This design was run with modified .lib files in place of the original ASAP7 PDK's. Gate delays, capacitances and power were changed (see the excerpt below), so these are not the results of the original ASAP7. The PDK's .lef, .gds and wire RC files are unchanged.

<file path="src/rtl/csr_trap_unit.sv">
// csr_trap_unit: machine-mode CSR file with interrupt trap entry and mret return sequencing
//   clk_o, reset                      : clock (rising edge), synchronous active-high reset
//   csr_addr, csr_op, csr_rd, csr_wdata : CSR access from MW (op 00 none, 01 write, 10 set, 11 clear)
//   csr_rdata, csr_illegal            : combinational read data, unimplemented-address flag
//   pc_in, is_mret                    : PC of the MW instruction, MW holds mret
//   irq_in                            : level interrupt requests, line i -> mie/mip bit i
//   trap_take, epc_valid, epc         : one-cycle flush/redirect outputs decoded from state
module csr_trap_unit #(
    parameter int XLEN       = 32,
    parameter int NUM_IRQ    = 2,
    parameter int CAUSE_BASE = 16
) (
    input  logic               clk_o,
    input  logic               reset,
    input  logic [11:0]        csr_addr,
    input  logic [1:0]         csr_op,
    input  logic               csr_rd,
    input  logic [XLEN-1:0]    csr_wdata,
    output logic [XLEN-1:0]    csr_rdata,
    output logic               csr_illegal,
    input  logic [XLEN-1:0]    pc_in,
    input  logic               is_mret,
    input  logic [NUM_IRQ-1:0] irq_in,
    output logic               trap_take,
    output logic               epc_valid,
    output logic [XLEN-1:0]    epc
);
    typedef enum logic [1:0] {IDLE, TRAP, RET} state_t;
    state_t state, state_next;
    logic ms_mie, ms_mpie, impl, take, wr;
    logic [NUM_IRQ-1:0] mie, mip, pending;
    logic [XLEN-1:0] mcause, mepc, mtvec, cur, nv, target;
    logic [4:0] idx;
    logic [XLEN-2:0] code;
    always_comb begin
        impl = 1'b1;
        cur = '0;
        case (csr_addr)
            12'h300: begin
                cur[3] = ms_mie;
                cur[7] = ms_mpie;
            end
            12'h304: cur[NUM_IRQ-1:0] = mie;
            12'h344: cur[NUM_IRQ-1:0] = mip;
            12'h342: cur = mcause;
            12'h341: cur = mepc;
            12'h305: cur = mtvec;
            default: impl = 1'b0;
        endcase
    end
    always_comb begin
        idx = '0;
        for (int i = NUM_IRQ - 1; i >= 0; i--)
            if (pending[i]) idx = 5'(i);
    end
    assign pending     = mip & mie;
    assign take        = (state == IDLE) && ms_mie && |pending;
    assign code        = (XLEN-1)'(CAUSE_BASE) + (XLEN-1)'(idx);
    assign nv          = csr_op == 2'b01 ? csr_wdata : csr_op == 2'b10 ? cur | csr_wdata : cur & ~csr_wdata;
    // a trap squashes the MW instruction, so its CSR write must not land
    assign wr          = (state == IDLE) && !take && csr_op != 2'b00 && impl;
    assign csr_rdata   = csr_rd ? cur : '0;
    assign csr_illegal = (csr_rd || csr_op != 2'b00) && !impl;
    // code<<2 drops the interrupt flag in mcause's top bit
    assign target      = {mtvec[XLEN-1:2], 2'b00} + (mtvec[1:0] == 2'b01 ? {mcause[XLEN-3:0], 2'b00} : '0);
    assign trap_take   = state == TRAP;
    assign epc_valid   = state != IDLE;
    assign epc         = state == TRAP ? target : state == RET ? mepc : '0;
    always_comb begin
        state_next = state != IDLE ? IDLE : take ? TRAP : is_mret ? RET : IDLE;
    end
    always_ff @(posedge clk_o) begin
        if (reset) state <= IDLE;
        else state <= state_next;
    end
    always_ff @(posedge clk_o) begin
        if (reset) begin
            ms_mie  <= 1'b0;
            ms_mpie <= 1'b0;
            mie     <= '0;
            mip     <= '0;
            mcause  <= '0;
            mepc    <= '0;
            mtvec   <= '0;
        end else begin
            mip <= irq_in;
            if (wr)
                case (csr_addr)
                    12'h300: begin
                        ms_mie  <= nv[3];
                        ms_mpie <= nv[7];
                    end
                    12'h304: mie <= nv[NUM_IRQ-1:0];
                    12'h342: mcause <= nv;
                    12'h341: mepc <= {nv[XLEN-1:2], 2'b00};
                    12'h305: mtvec <= {nv[XLEN-1:2], nv[1] ? mtvec[1:0] : nv[1:0]};
                    default: ;
                endcase
            if (take) begin
                mepc    <= pc_in & {{(XLEN-2){1'b1}}, 2'b00};
                mcause  <= {1'b1, code};
                ms_mpie <= ms_mie;
                ms_mie  <= 1'b0;
            end else if (state == IDLE && is_mret) begin
                ms_mie  <= ms_mpie;
                ms_mpie <= 1'b1;
            end
        end
    end
endmodule

</file>
<file path="config.mk">
export PLATFORM = asap7
export DESIGN_NAME = csr_trap_unit
export DESIGN_NICKNAME = d
export VERILOG_FILES = /design/src/rtl/csr_trap_unit.sv
export SDC_FILE = /design/constraint.sdc
export NUM_CORES = 1
export LEC_CHECK = 0
export BUFFER_PORTS_ARGS = -buffer_cell BUFx3_ASAP7_75t_R
export CORE_MARGIN = 0.75
export CORE_UTILIZATION = 40
export CORNER = TC
export DETAILED_ROUTE_END_ITERATION = 16
export GPL_TIMING_DRIVEN = 0
export PLACE_DENSITY = 0.69
export REMOVE_ABC_BUFFERS = 1
export SKIP_CTS_REPAIR_TIMING = 1
export SLEW_MARGIN = 20
export SYNTH_ARGS = -nofsm -noshare
export SYNTH_HDL_FRONTEND = slang
export SYNTH_SLANG_ARGS = --single-unit
export TC_NLDM_LIB_FILES = /design/modified/asap7sc7p5t_AO_RVT_TT_nldm_211120.lib /design/modified/asap7sc7p5t_INVBUF_RVT_TT_nldm_220122.lib /design/modified/asap7sc7p5t_OA_RVT_TT_nldm_211120.lib /design/modified/asap7sc7p5t_SIMPLE_RVT_TT_nldm_211120.lib /design/modified/asap7sc7p5t_SEQ_RVT_TT_nldm_220123.lib
</file>
<file path="constraint.sdc">
# times in ps, capacitances in fF
create_clock -name clk_o -period 975 [get_ports clk_o]
set_input_delay 195 -clock clk_o [delete_from_list [all_inputs] [get_ports clk_o]]
set_output_delay 195 -clock clk_o [all_outputs]
set_load 0.5 [all_outputs]
</file>
<file path="asap7_excerpts/config.mk">
# Some lines of asap7/config.mk
# The design's config.mk overrides what is set with ?=.
export DONT_USE_CELLS          = *x1p*_ASAP7* *xp*_ASAP7*
export DONT_USE_CELLS          += SDF* ICG*
export IO_PLACER_H             ?= M4
export IO_PLACER_V             ?= M5
export PLACE_DENSITY ?= 0.60
export MIN_ROUTING_LAYER       ?= M2
export MIN_CLK_ROUTING_LAYER   ?= M4
export MAX_ROUTING_LAYER       ?= M7
</file>
<file path="asap7_excerpts/tech.lef">
# Some lines of asap7/lef/asap7_tech_1x_201209.lef
LAYER M1
  TYPE ROUTING ;
  DIRECTION VERTICAL ;
  PITCH 0.036 ;
  WIDTH 0.018 ;
END M1
LAYER M2
  TYPE ROUTING ;
  DIRECTION HORIZONTAL ;
  WIDTH 0.018 ;
  PITCH 0.045 0.036 ;
END M2
LAYER M3
  TYPE ROUTING ;
  DIRECTION VERTICAL ;
  PITCH 0.036 ;
  WIDTH 0.018 ;
END M3
LAYER M4
  TYPE ROUTING ;
  DIRECTION HORIZONTAL ;
  PITCH 0.048 ;
  WIDTH 0.024 ;
END M4
LAYER M5
  TYPE ROUTING ;
  DIRECTION VERTICAL ;
  PITCH 0.048 ;
  WIDTH 0.024 ;
END M5
LAYER M6
  TYPE ROUTING ;
  DIRECTION HORIZONTAL ;
  PITCH 0.064 ;
  WIDTH 0.032 ;
END M6
LAYER M7
  TYPE ROUTING ;
  DIRECTION VERTICAL ;
  PITCH 0.064 ;
  WIDTH 0.032 ;
  TYPE ROUTING ;
  DIRECTION VERTICAL ;
END M7
# Some lines of asap7/lef/asap7sc7p5t_28_R_1x_220121a.lef
SITE asap7sc7p5t
  CLASS CORE ;
  SIZE 0.054 BY 0.270 ;
END asap7sc7p5t
</file>
<file path="asap7_excerpts/setRC.tcl">
# Some lines of asap7/setRC.tcl
# Resistance in kohm and capacitance in fF, per um of wire. Final timing uses extracted values instead.
set_layer_rc -layer M2 -resistance 4.62311E-02 -capacitance 1.84542E-01
set_layer_rc -layer M3 -resistance 3.63251E-02 -capacitance 1.53955E-01
set_layer_rc -layer M4 -resistance 2.03083E-02 -capacitance 1.89434E-01
set_layer_rc -layer M5 -resistance 1.93005E-02 -capacitance 1.71593E-01
set_layer_rc -layer M6 -resistance 1.18619E-02 -capacitance 1.76146E-01
set_layer_rc -layer M7 -resistance 1.25311E-02 -capacitance 1.47030E-01
set_wire_rc -signal -resistance 3.23151E-02 -capacitance 1.73323E-01
set_wire_rc -clock -resistance 5.13971E-02 -capacitance 1.44549E-01
</file>
<file path="asap7_excerpts/modified/cells.lib">
/* Modified .lib (not the original ASAP7 values) */
/* An excerpt, not the whole library; the values are the modified ones that the flow read. It holds,
   for a selection of cell families, the type with the most total area after synthesis of run 1. It
   also covers part of the worst setup path after layout of run 1. Some of that path's arcs have
   their delay table, with only the index points near the path's slews and loads. Of an arc's
   conditions, only those that set its delay on the path are kept. Further tables are examples, with
   their first few index points only. All files have the units and conditions of the first. Other
   cells, attributes and tables are omitted. */
/* /design/modified/asap7sc7p5t_AO_RVT_TT_nldm_211120.lib (modified) */
library (asap7sc7p5t_AO_RVT_TT_nldm_211120) {
  delay_model : table_lookup;
  capacitive_load_unit (1,ff);
  leakage_power_unit : "1pW";
  time_unit : "1ps";
  voltage_unit : "1V";
  input_threshold_pct_fall : 50;
  input_threshold_pct_rise : 50;
  nom_voltage : 0.7;
  output_threshold_pct_fall : 50;
  output_threshold_pct_rise : 50;
  slew_lower_threshold_pct_fall : 10;
  slew_lower_threshold_pct_rise : 10;
  slew_upper_threshold_pct_fall : 90;
  slew_upper_threshold_pct_rise : 90;
  lu_table_template (delay_template_7x7_x1) {
    variable_1 : input_net_transition;
    variable_2 : total_output_net_capacitance;
  }
  cell (AO21x1_ASAP7_75t_R) {
    area : 0.08748;
    leakage_power () {
      value : 192.919;
    }
    pin (Y) {
      direction : output;
      function : "(A1 * A2) + (B)";
      timing () {
        related_pin : "A1";
        timing_sense : positive_unate;
        timing_type : combinational;
        cell_rise (delay_template_7x7_x1) {
          index_1 ("5, 10, 20");
          index_2 ("0.72, 1.44");
          values ( \
            "11.7799, 14.092", \
            "12.5627, 14.8737", \
            "14.0005, 16.3139" \
          );
        }
      }
    }
    pin (A1) {
      direction : input;
      capacitance : 0.383657;
      rise_capacitance : 0.383657;
      fall_capacitance : 0.377761;
    }
    pin (A2) {
      direction : input;
      capacitance : 0.393314;
      rise_capacitance : 0.393314;
      fall_capacitance : 0.393031;
    }
    pin (B) {
      direction : input;
      capacitance : 0.393809;
      rise_capacitance : 0.389512;
      fall_capacitance : 0.393809;
    }
  }
}
/* /design/modified/asap7sc7p5t_INVBUF_RVT_TT_nldm_220122.lib (modified) */
library (asap7sc7p5t_INVBUF_RVT_TT_nldm_211120) {
  lu_table_template (delay_template_7x7_x1) {
    variable_1 : input_net_transition;
    variable_2 : total_output_net_capacitance;
  }
  power_lut_template (power_template_7x7_x1) {
    variable_1 : input_transition_time;
    variable_2 : total_output_net_capacitance;
  }
  cell (BUFx2_ASAP7_75t_R) {
    area : 0.0729;
    leakage_power () {
      value : 199.182;
    }
    pin (Y) {
      direction : output;
      function : "A";
      internal_power () {
        related_pin : "A";
        rise_power (power_template_7x7_x1) {
          index_1 ("5, 10");
          index_2 ("1.44, 2.88, 5.76");
          values ( \
            "0.140772, 0.147504, 0.153583", \
            "0.13782, 0.143993, 0.150877" \
          );
        }
      }
    }
    pin (A) {
      direction : input;
      capacitance : 0.502222;
      rise_capacitance : 0.502222;
      fall_capacitance : 0.502176;
    }
  }
  cell (BUFx3_ASAP7_75t_R) {
    area : 0.08748;
    pin (Y) {
      direction : output;
      function : "A";
      timing () {
        related_pin : "A";
        timing_sense : positive_unate;
        timing_type : combinational;
        cell_rise (delay_template_7x7_x1) {
          index_1 ("10, 20");
          index_2 ("1.44, 2.88");
          values ( \
            "13.3442, 15.2124", \
            "15.9115, 17.7611" \
          );
        }
        cell_fall (delay_template_7x7_x1) {
          index_1 ("5, 10");
          index_2 ("1.44, 2.88");
          values ( \
            "12.9788, 14.716", \
            "14.2997, 16.0418" \
          );
        }
      }
    }
    pin (A) {
      direction : input;
      capacitance : 0.591815;
      rise_capacitance : 0.591815;
      fall_capacitance : 0.591792;
    }
  }
  cell (INVx1_ASAP7_75t_R) {
    area : 0.04374;
    leakage_power () {
      value : 66.5064;
    }
    pin (Y) {
      direction : output;
      function : "!A";
      timing () {
        related_pin : "A";
        timing_sense : negative_unate;
        timing_type : combinational;
        cell_rise (delay_template_7x7_x1) {
          index_1 ("5, 10, 20");
          index_2 ("0.72, 1.44");
          values ( \
            "5.94015, 8.46348", \
            "7.48145, 9.98967", \
            "9.97015, 13.131" \
          );
        }
      }
    }
    pin (A) {
      direction : input;
      capacitance : 0.43395;
      rise_capacitance : 0.43395;
      fall_capacitance : 0.433753;
    }
  }
}
/* /design/modified/asap7sc7p5t_OA_RVT_TT_nldm_211120.lib (modified) */
library (asap7sc7p5t_OA_RVT_TT_nldm_211120) {
  lu_table_template (delay_template_7x7_x1) {
    variable_1 : input_net_transition;
    variable_2 : total_output_net_capacitance;
  }
  power_lut_template (power_template_7x7_x1) {
    variable_1 : input_transition_time;
    variable_2 : total_output_net_capacitance;
  }
  cell (OA211x2_ASAP7_75t_R) {
    area : 0.11664;
    leakage_power () {
      value : 199.642;
    }
    pin (Y) {
      direction : output;
      function : "(A1 * B * C) + (A2 * B * C)";
      internal_power () {
        related_pin : "C";
        when : "(!A1 * A2 * B)";
        rise_power (power_template_7x7_x1) {
          index_1 ("5, 10");
          index_2 ("1.44, 2.88, 5.76");
          values ( \
            "0.182451, 0.188444, 0.196101", \
            "0.18054, 0.186668, 0.194851" \
          );
        }
      }
    }
    pin (A1) {
      direction : input;
      capacitance : 0.468568;
      rise_capacitance : 0.463798;
      fall_capacitance : 0.468568;
    }
    pin (A2) {
      direction : input;
      capacitance : 0.496232;
      rise_capacitance : 0.495985;
      fall_capacitance : 0.496232;
    }
    pin (B) {
      direction : input;
      capacitance : 0.37806;
      rise_capacitance : 0.37806;
      fall_capacitance : 0.372047;
    }
    pin (C) {
      direction : input;
      capacitance : 0.388276;
      rise_capacitance : 0.388276;
      fall_capacitance : 0.380022;
    }
  }
  cell (OA222x2_ASAP7_75t_R) {
    area : 0.17496;
    pin (Y) {
      direction : output;
      function : "(A1 * B1 * C1) + (A1 * B1 * C2) + (A1 * B2 * C1) + (A1 * B2 * C2) + (A2 * B1 * C1) + (A2 * B1 * C2) + (A2 * B2 * C1) + (A2 * B2 * C2)";
      timing () {
        related_pin : "B1";
        timing_sense : positive_unate;
        timing_type : combinational;
        when : "(A1 * A2 * !B2 * !C1 * C2)";
        cell_fall (delay_template_7x7_x1) {
          index_1 ("80, 160, 320");
          index_2 ("1.44, 2.88, 5.76");
          values ( \
            "30.0463, 32.4215, 36.1346", \
            "38.6506, 41.2402, 45.1888", \
            "50.2129, 53.1766, 57.5286" \
          );
        }
      }
    }
    pin (A1) {
      direction : input;
      capacitance : 0.565508;
      rise_capacitance : 0.565395;
      fall_capacitance : 0.565508;
    }
    pin (A2) {
      direction : input;
      capacitance : 0.523613;
      rise_capacitance : 0.517079;
      fall_capacitance : 0.523613;
    }
    pin (B1) {
      direction : input;
      capacitance : 0.522813;
      rise_capacitance : 0.522813;
      fall_capacitance : 0.516623;
    }
    pin (B2) {
      direction : input;
      capacitance : 0.478956;
      rise_capacitance : 0.478066;
      fall_capacitance : 0.478956;
    }
    pin (C1) {
      direction : input;
      capacitance : 0.526543;
      rise_capacitance : 0.526543;
      fall_capacitance : 0.519579;
    }
    pin (C2) {
      direction : input;
      capacitance : 0.49458;
      rise_capacitance : 0.49458;
      fall_capacitance : 0.494221;
    }
  }
}
/* /design/modified/asap7sc7p5t_SIMPLE_RVT_TT_nldm_211120.lib (modified) */
library (asap7sc7p5t_SIMPLE_RVT_TT_nldm_211120) {
  lu_table_template (delay_template_7x7_x1) {
    variable_1 : input_net_transition;
    variable_2 : total_output_net_capacitance;
  }
  cell (AND2x2_ASAP7_75t_R) {
    area : 0.08748;
    leakage_power () {
      value : 182.739;
    }
    pin (Y) {
      direction : output;
      function : "(A * B)";
      timing () {
        related_pin : "A";
        timing_sense : positive_unate;
        timing_type : combinational;
        cell_rise (delay_template_7x7_x1) {
          index_1 ("5, 10, 20");
          index_2 ("1.44, 2.88, 5.76");
          values ( \
            "14.52, 17.1975, 21.8493", \
            "15.4251, 18.0945, 22.7643", \
            "17.1501, 19.8149, 24.4728" \
          );
        }
      }
    }
    pin (A) {
      direction : input;
      capacitance : 0.328662;
      rise_capacitance : 0.328662;
      fall_capacitance : 0.31967;
    }
    pin (B) {
      direction : input;
      capacitance : 0.357899;
      rise_capacitance : 0.357697;
      fall_capacitance : 0.357899;
    }
  }
  cell (MAJx2_ASAP7_75t_R) {
    area : 0.13122;
    leakage_power () {
      value : 253.667;
    }
    pin (Y) {
      direction : output;
      function : "(A * B) + (A * C) + (B * C)";
      timing () {
        related_pin : "A";
        timing_sense : positive_unate;
        timing_type : combinational;
        cell_rise (delay_template_7x7_x1) {
          index_1 ("5, 10");
          index_2 ("1.44, 2.88, 5.76");
          values ( \
            "14.3923, 16.9462, 21.2824", \
            "15.372, 17.9208, 22.2569" \
          );
        }
      }
    }
    pin (A) {
      direction : input;
      capacitance : 0.585666;
      rise_capacitance : 0.585309;
      fall_capacitance : 0.585666;
    }
    pin (B) {
      direction : input;
      capacitance : 1.10516;
      rise_capacitance : 1.09639;
      fall_capacitance : 1.10516;
    }
    pin (C) {
      direction : input;
      capacitance : 0.93983;
      rise_capacitance : 0.93983;
      fall_capacitance : 0.939014;
    }
  }
  cell (NAND2x1_ASAP7_75t_R) {
    area : 0.08748;
    leakage_power () {
      value : 105.833;
    }
    pin (Y) {
      direction : output;
      function : "(!A) + (!B)";
      timing () {
        related_pin : "A";
        timing_sense : negative_unate;
        timing_type : combinational;
        cell_rise (delay_template_7x7_x1) {
          index_1 ("5, 10");
          index_2 ("0.72, 1.44, 2.88");
          values ( \
            "7.05643, 9.07208, 13.0035", \
            "8.2229, 10.3047, 14.223" \
          );
        }
      }
    }
    pin (A) {
      direction : input;
      capacitance : 0.802048;
      rise_capacitance : 0.802048;
      fall_capacitance : 0.772717;
    }
    pin (B) {
      direction : input;
      capacitance : 0.802168;
      rise_capacitance : 0.800963;
      fall_capacitance : 0.802168;
    }
  }
  cell (NOR2x1_ASAP7_75t_R) {
    area : 0.08748;
    leakage_power () {
      value : 97.6547;
    }
    pin (Y) {
      direction : output;
      function : "(!A * !B)";
      timing () {
        related_pin : "B";
        timing_sense : negative_unate;
        timing_type : combinational;
        cell_rise (delay_template_7x7_x1) {
          index_1 ("10, 20");
          index_2 ("0.72, 1.44, 2.88");
          values ( \
            "6.79941, 8.91058, 12.8607", \
            "8.59453, 11.0776, 15.1361" \
          );
        }
      }
    }
    pin (A) {
      direction : input;
      capacitance : 0.89121;
      rise_capacitance : 0.857731;
      fall_capacitance : 0.89121;
    }
    pin (B) {
      direction : input;
      capacitance : 0.90529;
      rise_capacitance : 0.90529;
      fall_capacitance : 0.903092;
    }
  }
  cell (OR3x1_ASAP7_75t_R) {
    area : 0.08748;
    leakage_power () {
      value : 211.403;
    }
    pin (Y) {
      direction : output;
      function : "(A) + (B) + (C)";
      timing () {
        related_pin : "C";
        timing_sense : positive_unate;
        timing_type : combinational;
        cell_fall (delay_template_7x7_x1) {
          index_1 ("5, 10, 20");
          index_2 ("0.72, 1.44, 2.88, 5.76, 11.52, 23.04, 46.08");
          values ( \
            "24.6053, 27.7514, 32.98, 42.0376, 58.8578, 91.8148, 157.512", \
            "25.5851, 28.7503, 33.9865, 43.0175, 59.8565, 92.8198, 158.518", \
            "27.423, 30.5838, 35.7983, 44.8588, 61.6977, 94.6528, 160.353" \
          );
        }
      }
    }
    pin (A) {
      direction : input;
      capacitance : 0.449547;
      rise_capacitance : 0.449547;
      fall_capacitance : 0.447953;
    }
    pin (B) {
      direction : input;
      capacitance : 0.420327;
      rise_capacitance : 0.411725;
      fall_capacitance : 0.420327;
    }
    pin (C) {
      direction : input;
      capacitance : 0.420544;
      rise_capacitance : 0.411139;
      fall_capacitance : 0.420544;
    }
  }
  cell (OR4x1_ASAP7_75t_R) {
    area : 0.10206;
    pin (Y) {
      direction : output;
      function : "(A) + (B) + (C) + (D)";
      timing () {
        related_pin : "D";
        timing_sense : positive_unate;
        timing_type : combinational;
        cell_fall (delay_template_7x7_x1) {
          index_1 ("5, 10, 20, 40");
          index_2 ("0.72, 1.44, 2.88, 5.76");
          values ( \
            "32.2731, 35.8554, 41.6625, 51.3851", \
            "33.1624, 36.7337, 42.5398, 52.2658", \
            "34.8031, 38.3927, 44.1983, 53.9181", \
            "37.8059, 41.385, 47.1611, 56.878" \
          );
        }
      }
    }
    pin (A) {
      direction : input;
      capacitance : 0.453093;
      rise_capacitance : 0.453093;
      fall_capacitance : 0.450298;
    }
    pin (B) {
      direction : input;
      capacitance : 0.41941;
      rise_capacitance : 0.411216;
      fall_capacitance : 0.41941;
    }
    pin (C) {
      direction : input;
      capacitance : 0.416311;
      rise_capacitance : 0.408142;
      fall_capacitance : 0.416311;
    }
    pin (D) {
      direction : input;
      capacitance : 0.431096;
      rise_capacitance : 0.421642;
      fall_capacitance : 0.431096;
    }
  }
  cell (TIELOx1_ASAP7_75t_R) {
    area : 0.04374;
    leakage_power () {
      value : 2.88073;
    }
    pin (L) {
      direction : output;
      function : "0";
    }
  }
  cell (XOR2x2_ASAP7_75t_R) {
    area : 0.16038;
    leakage_power () {
      value : 492.948;
    }
    pin (Y) {
      direction : output;
      function : "(A * !B) + (!A * B)";
      timing () {
        related_pin : "A";
        timing_sense : positive_unate;
        timing_type : combinational;
        when : "!B";
        cell_rise (delay_template_7x7_x1) {
          index_1 ("5, 10, 20");
          index_2 ("1.44, 2.88");
          values ( \
            "18.5898, 21.7426", \
            "19.5633, 22.7139", \
            "21.3684, 24.5043" \
          );
        }
      }
    }
    pin (A) {
      direction : input;
      capacitance : 0.856378;
      rise_capacitance : 0.780407;
      fall_capacitance : 0.856378;
    }
    pin (B) {
      direction : input;
      capacitance : 0.903989;
      rise_capacitance : 0.903989;
      fall_capacitance : 0.896833;
    }
  }
}
/* /design/modified/asap7sc7p5t_SEQ_RVT_TT_nldm_220123.lib (modified) */
library (asap7sc7p5t_SEQ_RVT_TT_nldm_220123) {
  lu_table_template (delay_template_7x7) {
    variable_1 : input_net_transition;
    variable_2 : total_output_net_capacitance;
  }
  power_lut_template (passive_power_template_7x1) {
    variable_1 : input_transition_time;
  }
  cell (DFFHQNx1_ASAP7_75t_R) {
    area : 0.2916;
    leakage_power () {
      value : 372.174;
    }
    pin (QN) {
      direction : output;
      function : "IQN";
      timing () {
        related_pin : "CLK";
        timing_sense : non_unate;
        timing_type : rising_edge;
        cell_rise (delay_template_7x7) {
          index_1 ("5, 10");
          index_2 ("0.72, 1.44");
          values ( \
            "40.3216, 44.5123", \
            "41.8057, 46.0011" \
          );
        }
      }
    }
    pin (CLK) {
      direction : input;
      capacitance : 0.436757;
      rise_capacitance : 0.43651;
      fall_capacitance : 0.436757;
      internal_power () {
        when : "(!D * !QN)";
        fall_power (passive_power_template_7x1) {
          index_1 ("5, 10");
          values ( \
            "0.407424, 0.404988" \
          );
        }
      }
    }
    pin (D) {
      direction : input;
      capacitance : 0.514116;
      rise_capacitance : 0.514116;
      fall_capacitance : 0.51125;
    }
    ff (IQN,IQNN) {
      clocked_on : "CLK";
      next_state : "!D";
    }
  }
}
</file>
Results with the modified .lib:
==> Word level (Yosys, flattened, before mapping) <==
Index checks and enable logic that the tools add are counted.
{ "op_classes": {"addsub": 2, "mul": 0, "div": 0, "n_lt_le_gt_ge": 0, "n_eq_ne": 10, "n_shift": 0, "mux": 30, "n_bitwise": 5, "reduce_logical": 32} }
{ "ops": {"columns": ["cell", "count"], "rows": [
  ["$mux W32", 12],
  ["$eq A12 B10 Y1 const B", 6],
  ["$pmux W24 S3", 1],
  ["$add A32 B32 Y32", 1],
  ["$and A32 B32 Y32", 1],
  ["$not A32 Y32", 1],
  ["$or A32 B32 Y32", 1],
  ["$reduce_bool A2 Y1", 7],
  ["$reduce_and A2 Y1", 6],
  ["$mux W1", 10],
  ["$pmux W3 S3", 1],
  ["$pmux W1 S4", 2],
  ["$pmux W2 S4", 1],
  ["$logic_and A1 B1 Y1", 7],
  ["$add A5 B5 Y6 const A", 1],
  ["$reduce_bool A3 Y1", 2],
  ["$reduce_or A2 Y1", 3],
  ["$reduce_or A6 Y1", 1],
  ["$mux W5", 1],
  ["$eq A2 B1 Y1 const B", 2],
  ["$eq A2 B2 Y1 const B", 2],
  ["$pmux W1 S3", 1],
  ["$reduce_and A3 Y1", 1],
  ["$reduce_or A3 Y1", 1],
  ["other kinds (6)", 7]
]} }
{ "word_totals": {"ff_bits": 101, "latchBits": 0, "ram_bits": 0, "rom_bits": 0, "in_bits": 84, "wordCells": 89, "n_memories": 0} }

==> Depth between registers and ports, before layout <==
Gate-level depths: netlist of run 1.
{ "logic_depth": {"word_depth": 10, "mapped_depth": 15, "ltp_nobuf": 9} }

==> Worst setup path before layout of run 1 <==
OpenSTA, ideal clock, no wires.
{ "synth_path": {"path_type": "input-to-output", "from": "in csr_addr[5]", "to": "out csr_rdata[31]", "t_arrival_ps": 375.4, "required_time_ps": 780.0, "slack_ps": 404.6, "path_stages": 7, "n_path_buf": 1, "cell_sequence": "OR3x1 OR4x1 OR4x1 OR3x1 BUFx3 OA222x2 NOR2x1"} }
{ "synth_between": {"elab_chain_len": 3} }
{ "synth_lines": {"columns": ["item", "line_no", "text"], "rows": [
  ["from (decl)", "15", "input logic [11:0] csr_addr,"],
  ["$eq A12 B10 Y1", "38", "case (csr_addr)"],
  ["$pmux W24 S3 (*)", "38", null],
  ["$mux W32 (*)", "62", "assign csr_rdata = csr_rd ? cur : '0;"],
  ["to (decl)", "19", "output logic [XLEN-1:0] csr_rdata,"]
]} }
Mark *: on every way between the ends. The rest lies on a longest branch, timed or not.

==> Worst setup path in the final report of run 1 <==
{ "layout_path": {"from": "in csr_addr[5]", "to": "out csr_rdata[20]"} }
The elaborated chain is that of the path after synthesis.

==> The excerpt's cells in the synthesized netlist of run 1 <==
{ "synth_cells_by_type": {"columns": ["cell", "count", "total_area_um2"], "rows": [
  ["DFFHQNx1", 101, 29.452],
  ["BUFx2", 124, 9.040],
  ["OA211x2", 73, 8.515],
  ["NAND2x1", 79, 6.911],
  ["AND2x2", 68, 5.949],
  ["NOR2x1", 68, 5.949],
  ["XOR2x2", 36, 5.774],
  ["AO21x1", 63, 5.511],
  ["OA222x2", 31, 5.424],
  ["INVx1", 110, 4.811],
  ["OR3x1", 34, 2.974],
  ["BUFx3", 24, 2.100],
  ["MAJx2", 16, 2.100],
  ["OR4x1", 9, 0.919],
  ["TIELOx1", 1, 0.044],
  ["other types (23)", 308, 40.853],
  ["total", 1145, 136.323]
]} }

==> Worst setup path after layout of run 1, arc by arc <==
With extracted wires. A load is pins plus wire; the timer also models wire resistance, so a delay can differ from the table's value at that load.
{ "layout_path_start": {"path_type": "input-to-output", "input_arrival_ps": 195.0} }
{ "layout_arcs": {"columns": ["cell", "arc", "edge_in_out", "wire_delay_in_ps", "input_slew_ps", "fanout", "load_fF", "cell_delay_ps", "out_arrival_ps"], "rows": [
  ["BUFx3", "A->Y", "fall->fall", 0.0, 0.1, 1, 0.48, 10.5, 205.6],
  ["OR3x1", "C->Y", "fall->fall", 0.0, 4.7, 1, 0.53, 23.7, 229.3],
  ["OR4x1", "D->Y", "fall->fall", 0.0, 9.2, 8, 4.66, 48.0, 277.4],
  ["OR4x1", "D->Y", "fall->fall", 0.7, 37.9, 1, 0.47, 36.3, 314.3],
  ["OR3x1", "C->Y", "fall->fall", 0.0, 10.7, 31, 26.69, 98.7, 413.0],
  ["OA222x2", "B1->Y", "fall->fall", 10.8, 179.2, 2, 1.82, 40.6, 464.5],
  ["NOR2x1", "B->Y", "fall->rise", 0.3, 11.6, 1, 0.74, 7.1, 471.9],
  ["BUFx3", "A->Y", "rise->rise", 0.0, 17.9, 1, 0.72, 14.4, 486.4]
]} }
{ "layout_capture": {"t_arrival_ps": 486.4, "required_time_ps": 780.0, "slack_ps": 293.6} }

Results with the modified .lib:
==> flow_metrics.tcl, run 1 <==
set metrics [dict create \
    outcome "finished, final reports clean" \
    antenna_left 0 \
    grt.total_usage 0.0992 \
    cts-root-to-sink-buffers 2 \
    vias 10800 \
    clock_tree.htree_level_count 3 \
    final_layout_size_suffix_gt1_frac 0.406 \
    capture_point_of_the_critical_path "csr_rdata[20]" \
    floorplan.rows 68 \
    arrival_ps 486 \
    globalplace.congestion 0.576 \
    cts_buffers 9 \
    timing.slew.headroom 0.253 \
    grt_first_pass_wirelength_um 5130 \
    final-hold-violation-count 0 \
    worst_skew_pair.late_latency_ps 53 \
    dp_cells 1292 \
    synth-seq-area-share 0.216 \
    ys_types 38 \
    maxClockFrequency_ghz 1.47 \
    drcViolationCount 0 \
    placement.io_buffers 146 \
    yosysMostFrequentCell "BUFx2_ASAP7_75t_R" \
    dieWidth_um 20.0 \
    area_of_the_multi_input_gates_um2 90.9 \
    required_ps 780 \
    min_path_type "flop to flop" \
    critical_path_peak_fanout 31 \
    worst_clock_skew_ps 5.03 \
    dp.final_hpwl_um 2400 \
    clock_tree_from_tritoncts "built" \
    io_pins 151 \
    critical_path_class "input pin to output port" \
    sequential_cell_area_um2 29.5 \
    finalNonFillerCells 1310 \
    maxCapViolCount 0 \
    pwr_density_cell_nw_per_um2 1350 \
    r2r_end "mcause[0]" \
    area_growth_syn_to_layout_pct 8.66 \
    ys_ff_latch 101 \
    final_min_period_over_clock_period 0.699 \
    synth_top_cell_area_share 0.216 \
    timing.setup.tns_ps 0 \
    path_clk_slew_ps 22 \
    die_height_um 20.0 \
    setup_viol 0 \
    post_synth_inst_count 1145 \
    final_critical_period_ps 681 \
    largest_net_degree_at_the_start_of_global_routing 70 \
    cts_root_buf "BUFx4_ASAP7_75t_R" \
    core_area_um2 338 \
    n_antenna_cell 0 \
    synth_async_sr_flop_share 0 \
    grt_overflow 0 \
    setup.worst_path.start "csr_addr[5]" \
    grt_setup_unrepaired "no" \
    final-max-slew-violation-count 0 \
    initial_core_util 0.403 \
    drt_iter0_markers 221 \
    detailed_route_wire_length_um 3360 \
    leakagePower_nw 224 \
    netlist_area_um2 136 \
    post_synth_most_frequent_cells "BUFx2_ASAP7_75t_R (124), INVx1_ASAP7_75t_R (110), DFFHQNx1_ASAP7_75t_R (101)" \
    grt_pass1_vias 9879 \
    final_net_count 1254 \
    cell_type_contributing_the_most_total_cell_area_after_synthesis "DFFHQNx1_ASAP7_75t_R" \
    reg2reg_depth 10 \
    worst_ir_drop_vdd_mv 0.416 \
    critical_path_start_type "input pin" \
    critical_path.reg2reg.startpoint "mie[0]" \
    num-fill-cells 1711 \
    synth.area.top_cells "DFFHQNx1_ASAP7_75t_R (22%), BUFx2_ASAP7_75t_R (6.6%), OA211x2_ASAP7_75t_R (6.2%), OAI22x1_ASAP7_75t_R (5.5%), NAND2x1_ASAP7_75t_R (5.1%)" \
    die-area_um2 398 \
    ys_dominant_reg_cell "DFFHQNx1_ASAP7_75t_R" \
    clock_sinks 101 \
    endpoint_kind "output port" \
    tightest_slew_ps 239 \
    drt-pass1-iter-count 4 \
    detail_route.vias_per_cell 8.23 \
    detail_route.wl_per_cell_um 2.56 \
    synth.yosys.warnings 1 \
    postSynthAreaPerCell_um2 0.119 \
    r2r_setup_slack_ps 665 \
]
==> power breakdown <==
| group | internal (mW) | switching [mW] | total [mW] |
|---|---|---|---|
| Combinational | 0.0152 | 0.0158 | 0.0311 |
| Sequential | 0.0867 | 0.000323 | 0.0871 |
| Clock | 0.0385 | 0.0435 | 0.0820 |
==> critical path, cell delays in order <==
cell	delay, ps
BUFx3_ASAP7_75t_R	11
OR3x1_ASAP7_75t_R	24
OR4x1_ASAP7_75t_R	48
OR4x1_ASAP7_75t_R	36
OR3x1_ASAP7_75t_R	99
OA222x2_ASAP7_75t_R	41
NOR2x1_ASAP7_75t_R	7
BUFx3_ASAP7_75t_R	14
==> layer usage <==
metal  routed length [um]  share of wire  track usage
M7                      0              0            0
M4                    289          0.086       0.0198
M5                    105          0.031       0.0243
M2                   1310           0.39        0.229
M6                      0              0            0
M3                   1650           0.49        0.206
==> how the worst min path moves through the flow <==
stage                  start       end  slack, ps  cells after the start
CTS                 mepc[19]  mepc[19]         48                      1
global route        mepc[19]  mepc[19]         48                      1
floorplan           mepc[25]  mepc[25]         45                      1
detailed placement  mepc[19]  mepc[19]         47                      1
global placement    mepc[19]  mepc[19]         47                      1
finish              mepc[19]  mepc[19]         47                      1
==> stage by stage <==
| step | hold slack (ps) | cell area (um2) | setup WS [ps] | util | total power, mW |
|---|---|---|---|---|---|
| global route | 48.4 | 148 | 284 | 0.438 | 0.206 |
| floorplan | 44.7 | 125 | 314 | - | 0.109 |
| detailed placement | 46.7 | 145 | 298 | 0.428 | 0.122 |
| CTS | 47.7 | 148 | 298 | 0.437 | 0.201 |
| global placement | 46.8 | 142 | 189 | 0.420 | 0.121 |
| finish | 47.0 | 148 | 294 | 0.438 | 0.200 |
==> area by class of cell <==
type	instances	share of cell area
clock buffers	13	0.0149
repair buffers	160	0.108
well taps	136	0.0268
multi-input cells	785	0.613
tie cells	2	0.000591
clock inverters	3	0.00482
inverters	110	0.0327
flip-flops and latches	101	0.199
==> state kept, by name, summed over array words and instances, names as in the netlist <==
name / count
ms_mie: 1
mtvec: 31
mip: 2
ms_mpie: 1
state: 2
mie: 2
mepc: 30
mcause: 32
==> cells by family after synthesis <==
group	Yosys count	share of synthesized area
other	1	0.000321
AO/OA/AOI/OAI	375	0.355
XOR/XNOR	69	0.0812
adder cells (fa/ha/maj)	17	0.0169
flip-flops	101	0.216
AND/OR/NAND/NOR	324	0.214
buffers and inverters	258	0.117
==> placed cells by master (no fill, tap or decap), types with 3 or more instances in the layout <==
master / instances
BUFx16f_ASAP7_75t_R: 6
OA211x2_ASAP7_75t_R: 73
INVx1_ASAP7_75t_R: 108
OR4x1_ASAP7_75t_R: 9
OR3x1_ASAP7_75t_R: 34
AO221x1_ASAP7_75t_R: 4
OR5x1_ASAP7_75t_R: 3
OAI22x1_ASAP7_75t_R: 51
XOR2x2_ASAP7_75t_R: 36
NOR2x1_ASAP7_75t_R: 68
AO21x1_ASAP7_75t_R: 63
OR2x2_ASAP7_75t_R: 14
AOI21x1_ASAP7_75t_R: 9
OA22x2_ASAP7_75t_R: 5
AO22x1_ASAP7_75t_R: 35
OAI21x1_ASAP7_75t_R: 34
AND4x1_ASAP7_75t_R: 19
BUFx12_ASAP7_75t_R: 4
BUFx6f_ASAP7_75t_R: 3
AOI211x1_ASAP7_75t_R: 28
AND3x1_ASAP7_75t_R: 25
XNOR2x2_ASAP7_75t_R: 33
AO32x1_ASAP7_75t_R: 17
OA21x2_ASAP7_75t_R: 14
OA222x2_ASAP7_75t_R: 31
BUFx3_ASAP7_75t_R: 146
BUFx4_ASAP7_75t_R: 9
BUFx12f_ASAP7_75t_R: 3
AO211x2_ASAP7_75t_R: 3
AND2x2_ASAP7_75t_R: 68
NAND2x1_ASAP7_75t_R: 79
DFFHQNx1_ASAP7_75t_R: 100
MAJx2_ASAP7_75t_R: 16
AO31x2_ASAP7_75t_R: 4
Note: power is estimated with default switching activity, not from simulation.
==> run 2: changes to the inputs <==
--- a/config.mk
+++ b/config.mk
@@ -11,7 +11,7 @@
 export CORNER = TC
 export DETAILED_ROUTE_END_ITERATION = 16
 export GPL_TIMING_DRIVEN = 0
-export PLACE_DENSITY = 0.69
+export PLACE_DENSITY = 0.71
 export REMOVE_ABC_BUFFERS = 1
 export SKIP_CTS_REPAIR_TIMING = 1
 export SLEW_MARGIN = 20
==> constraint.sdc (replaced) <==
# times in ps, capacitances in fF
create_clock -name clk_o -period 560 [get_ports clk_o]
set_input_delay 112 -clock clk_o [delete_from_list [all_inputs] [get_ports clk_o]]
set_output_delay 112 -clock clk_o [all_outputs]
set_load 0.5 [all_outputs]
Results with the modified .lib:
==> run 2 against run 1 <==
  * Routed wire length shrank 0.89%
  * Critical path depth grew 1
  * Non-clock buffer count is the same
  * Critical path type is now flop to output port
  * Core utilization shrank 0.38 points
  * Clock-buffer cell count shrank 4
  * Highest routed layer is now M6
  * Total power grew 55%
  * Largest cell class unchanged
  * Cell area shrank 0.86%
  * Global-route usage shrank 0.17 points
  * Combinational power grew 73%
==> flow_metrics.tcl, run 2 (synthesized netlist as in run 1, its figures left out) <==
set metrics [dict create \
    outcome "finished, final reports clean" \
    worst_skew_pair.late_latency_ps 52 \
    floorplan.rows 68 \
    grt_setup_unrepaired "no" \
    setup.worst_path.start "mtvec[0]" \
    dieWidth_um 20.0 \
    drt_iter0_markers 243 \
    endpoint_kind "output port" \
    power_switching_share 0.325 \
    holdWs_ps 47.4 \
    grt_first_pass_wirelength_um 5020 \
    largest_net_degree_at_the_start_of_global_routing 70 \
    power.clock.fraction 0.337 \
    maxClockFrequency_ghz 1.87 \
    fin_area_um2 147 \
    tightest_slew_ps 236 \
    antenna_left 0 \
    critical_path_class "flop to output port" \
    final_critical_period_ps 536 \
    final_min_period_over_clock_period 0.956 \
    globalplace.congestion 0.583 \
    cts-root-to-sink-buffers 2 \
    initial_core_util 0.403 \
    min_from "mepc[8]" \
    drcViolationCount 0 \
    clock_tree_from_tritoncts "built" \
    grt_overflow 0 \
    critical_path.reg2reg.startpoint "mie[0]" \
    die-area_um2 398 \
    critical_path_peak_fanout 28 \
    holdPathEnd "mepc[8]" \
    final-max-slew-violation-count 0 \
    area_growth_syn_to_layout_pct 7.73 \
    worst_ir_drop_vdd_mv 0.941 \
    die_height_um 20.0 \
    n_antenna_cell 0 \
    largest_register_ff_count 32 \
    cts_root_buf "BUFx4_ASAP7_75t_R" \
    core_area_um2 338 \
    final.setup.worst_slack_ps 24.5 \
    path_clk_slew_ps 24 \
    dpl_cell_area_um2 144 \
    power.switching_mw 0.101 \
    clock_sinks 101 \
    arrival_ps 424 \
    dp_worst_setup_slack_ps 41.8 \
    grt_pass1_vias 9577 \
    share_seq_of_total_power 0.489 \
    grt.total_usage 0.0975 \
    vias 10800 \
    final_net_count 1254 \
    reg.largest.list "mcause: 32 flops, mtvec: 31 flops, mepc: 30 flops" \
    worst_clock_skew_ps 4.04 \
    internal_power_mw 0.209 \
    dp.final_hpwl_um 2420 \
    detail_route.vias_per_cell 8.22 \
    dp_cells 1292 \
    final-hold-violation-count 0 \
    r2r_setup_slack_ps 272 \
    setup_viol 0 \
    most_common_cell_after_layout_fill_and_taps_aside "BUFx3_ASAP7_75t_R" \
    cts_buffers 9 \
    clock_tree.htree_level_count 3 \
    leakagePower_nw 220 \
    worst_hold_path.num_cells 1 \
    timing.slew.headroom 0.264 \
    min_path_type "flop to flop" \
    placement.io_buffers 146 \
    drt-pass1-iter-count 4 \
    io_pins 151 \
    largest-register "mcause" \
    required_ps 448 \
    detailed_route_wire_length_um 3330 \
    finalNonFillerCells 1310 \
    most-common-layout-cells "BUFx3_ASAP7_75t_R (146), INVx1_ASAP7_75t_R (109), DFFHQNx1_ASAP7_75t_R (100)" \
    p_comb_frac 0.173 \
    final_layout_size_suffix_gt1_frac 0.405 \
    pwr_density_cell_nw_per_um2 2110 \
    detail_route.wl_per_cell_um 2.54 \
    critical_path_start_type "flop" \
    maxCapViolCount 0 \
    reg2reg_depth 8 \
    r2r_end "mepc[28]" \
]
run 2: cell count changes in the layout (fill, tap and decap cells not counted):
cell / before / now
BUFx16f_ASAP7_75t_R: 6 / 0
BUFx6f_ASAP7_75t_R: 3 / 5
INVx4_ASAP7_75t_R: 0 / 2
BUFx10_ASAP7_75t_R: 2 / 1
BUFx12f_ASAP7_75t_R: 3 / 4
CKINVDCx5p33_ASAP7_75t_R: 2 / 1
CKINVDCx6p67_ASAP7_75t_R: 0 / 1
INVx1_ASAP7_75t_R: 108 / 109
INVx2_ASAP7_75t_R: 2 / 3
run 2: worst max-delay path by stage:
stage / to / depth (start not counted)
after global placement: epc[26] / 9
final: epc[26] / 9
after floorplan: epc[26] / 8
after CTS: epc[26] / 9
after global routing: epc[26] / 9
after detailed placement: mcause[0] / 9
run 2: power by group through the flow:
stage / Sequential [mW] / Clock, mW / Combinational (mW)
after CTS: 0.152 / 0.104 / 0.0538
after global placement: 0.158 / 0 / 0.0530
after floorplan: 0.158 / 0 / 0.0317
after detailed placement: 0.158 / 0 / 0.0538
after global routing: 0.152 / 0.110 / 0.0567
final: 0.152 / 0.105 / 0.0538
run 2: through the flow:
stage | power [mW] | setup TNS, ps | util
6_report | 0.310 | 0 | 0.434
5_1_grt | 0.318 | 0 | 0.434
4_1_cts | 0.310 | 0 | 0.433
3_5_place_dp | 0.212 | 0 | 0.427
3_3_place_gp | 0.211 | -2700 | 0.420
2_1_floorplan | 0.190 | -73.2 | -
run 2: worst max-delay path, stage by stage (launching register included):
cell and delay (ps):
DFFHQNx2_ASAP7_75t_R 91, INVx1_ASAP7_75t_R 76, AO32x1_ASAP7_75t_R 42, OR4x1_ASAP7_75t_R 36, AO31x2_ASAP7_75t_R 18, AO21x1_ASAP7_75t_R 17, AO22x1_ASAP7_75t_R 29, AND4x1_ASAP7_75t_R 17
OR3x1_ASAP7_75t_R 26, BUFx3_ASAP7_75t_R 14
run 2: cell type report:
type | instances | area (um2)
repair buffers | 160 | 15.7
clock inverters | 7 | 1.02
well taps | 136 | 3.97
inverters | 110 | 4.84
tie cells | 2 | 0.0875
fillers | 1697 | 191
multi-input cells | 785 | 90.9
flip-flops and latches | 101 | 29.5
clock buffers | 9 | 0.919
run 2: layer usage:
| layer | GRT usage | wire, um |
|---|---|---|
| M2 | 0.232 | 1320 |
| M3 | 0.195 | 1580 |
| M4 | 0.0241 | 333 |
| M5 | 0.0209 | 90 |
| M6 | 0 | 3 |
| M7 | 0 | 0 |
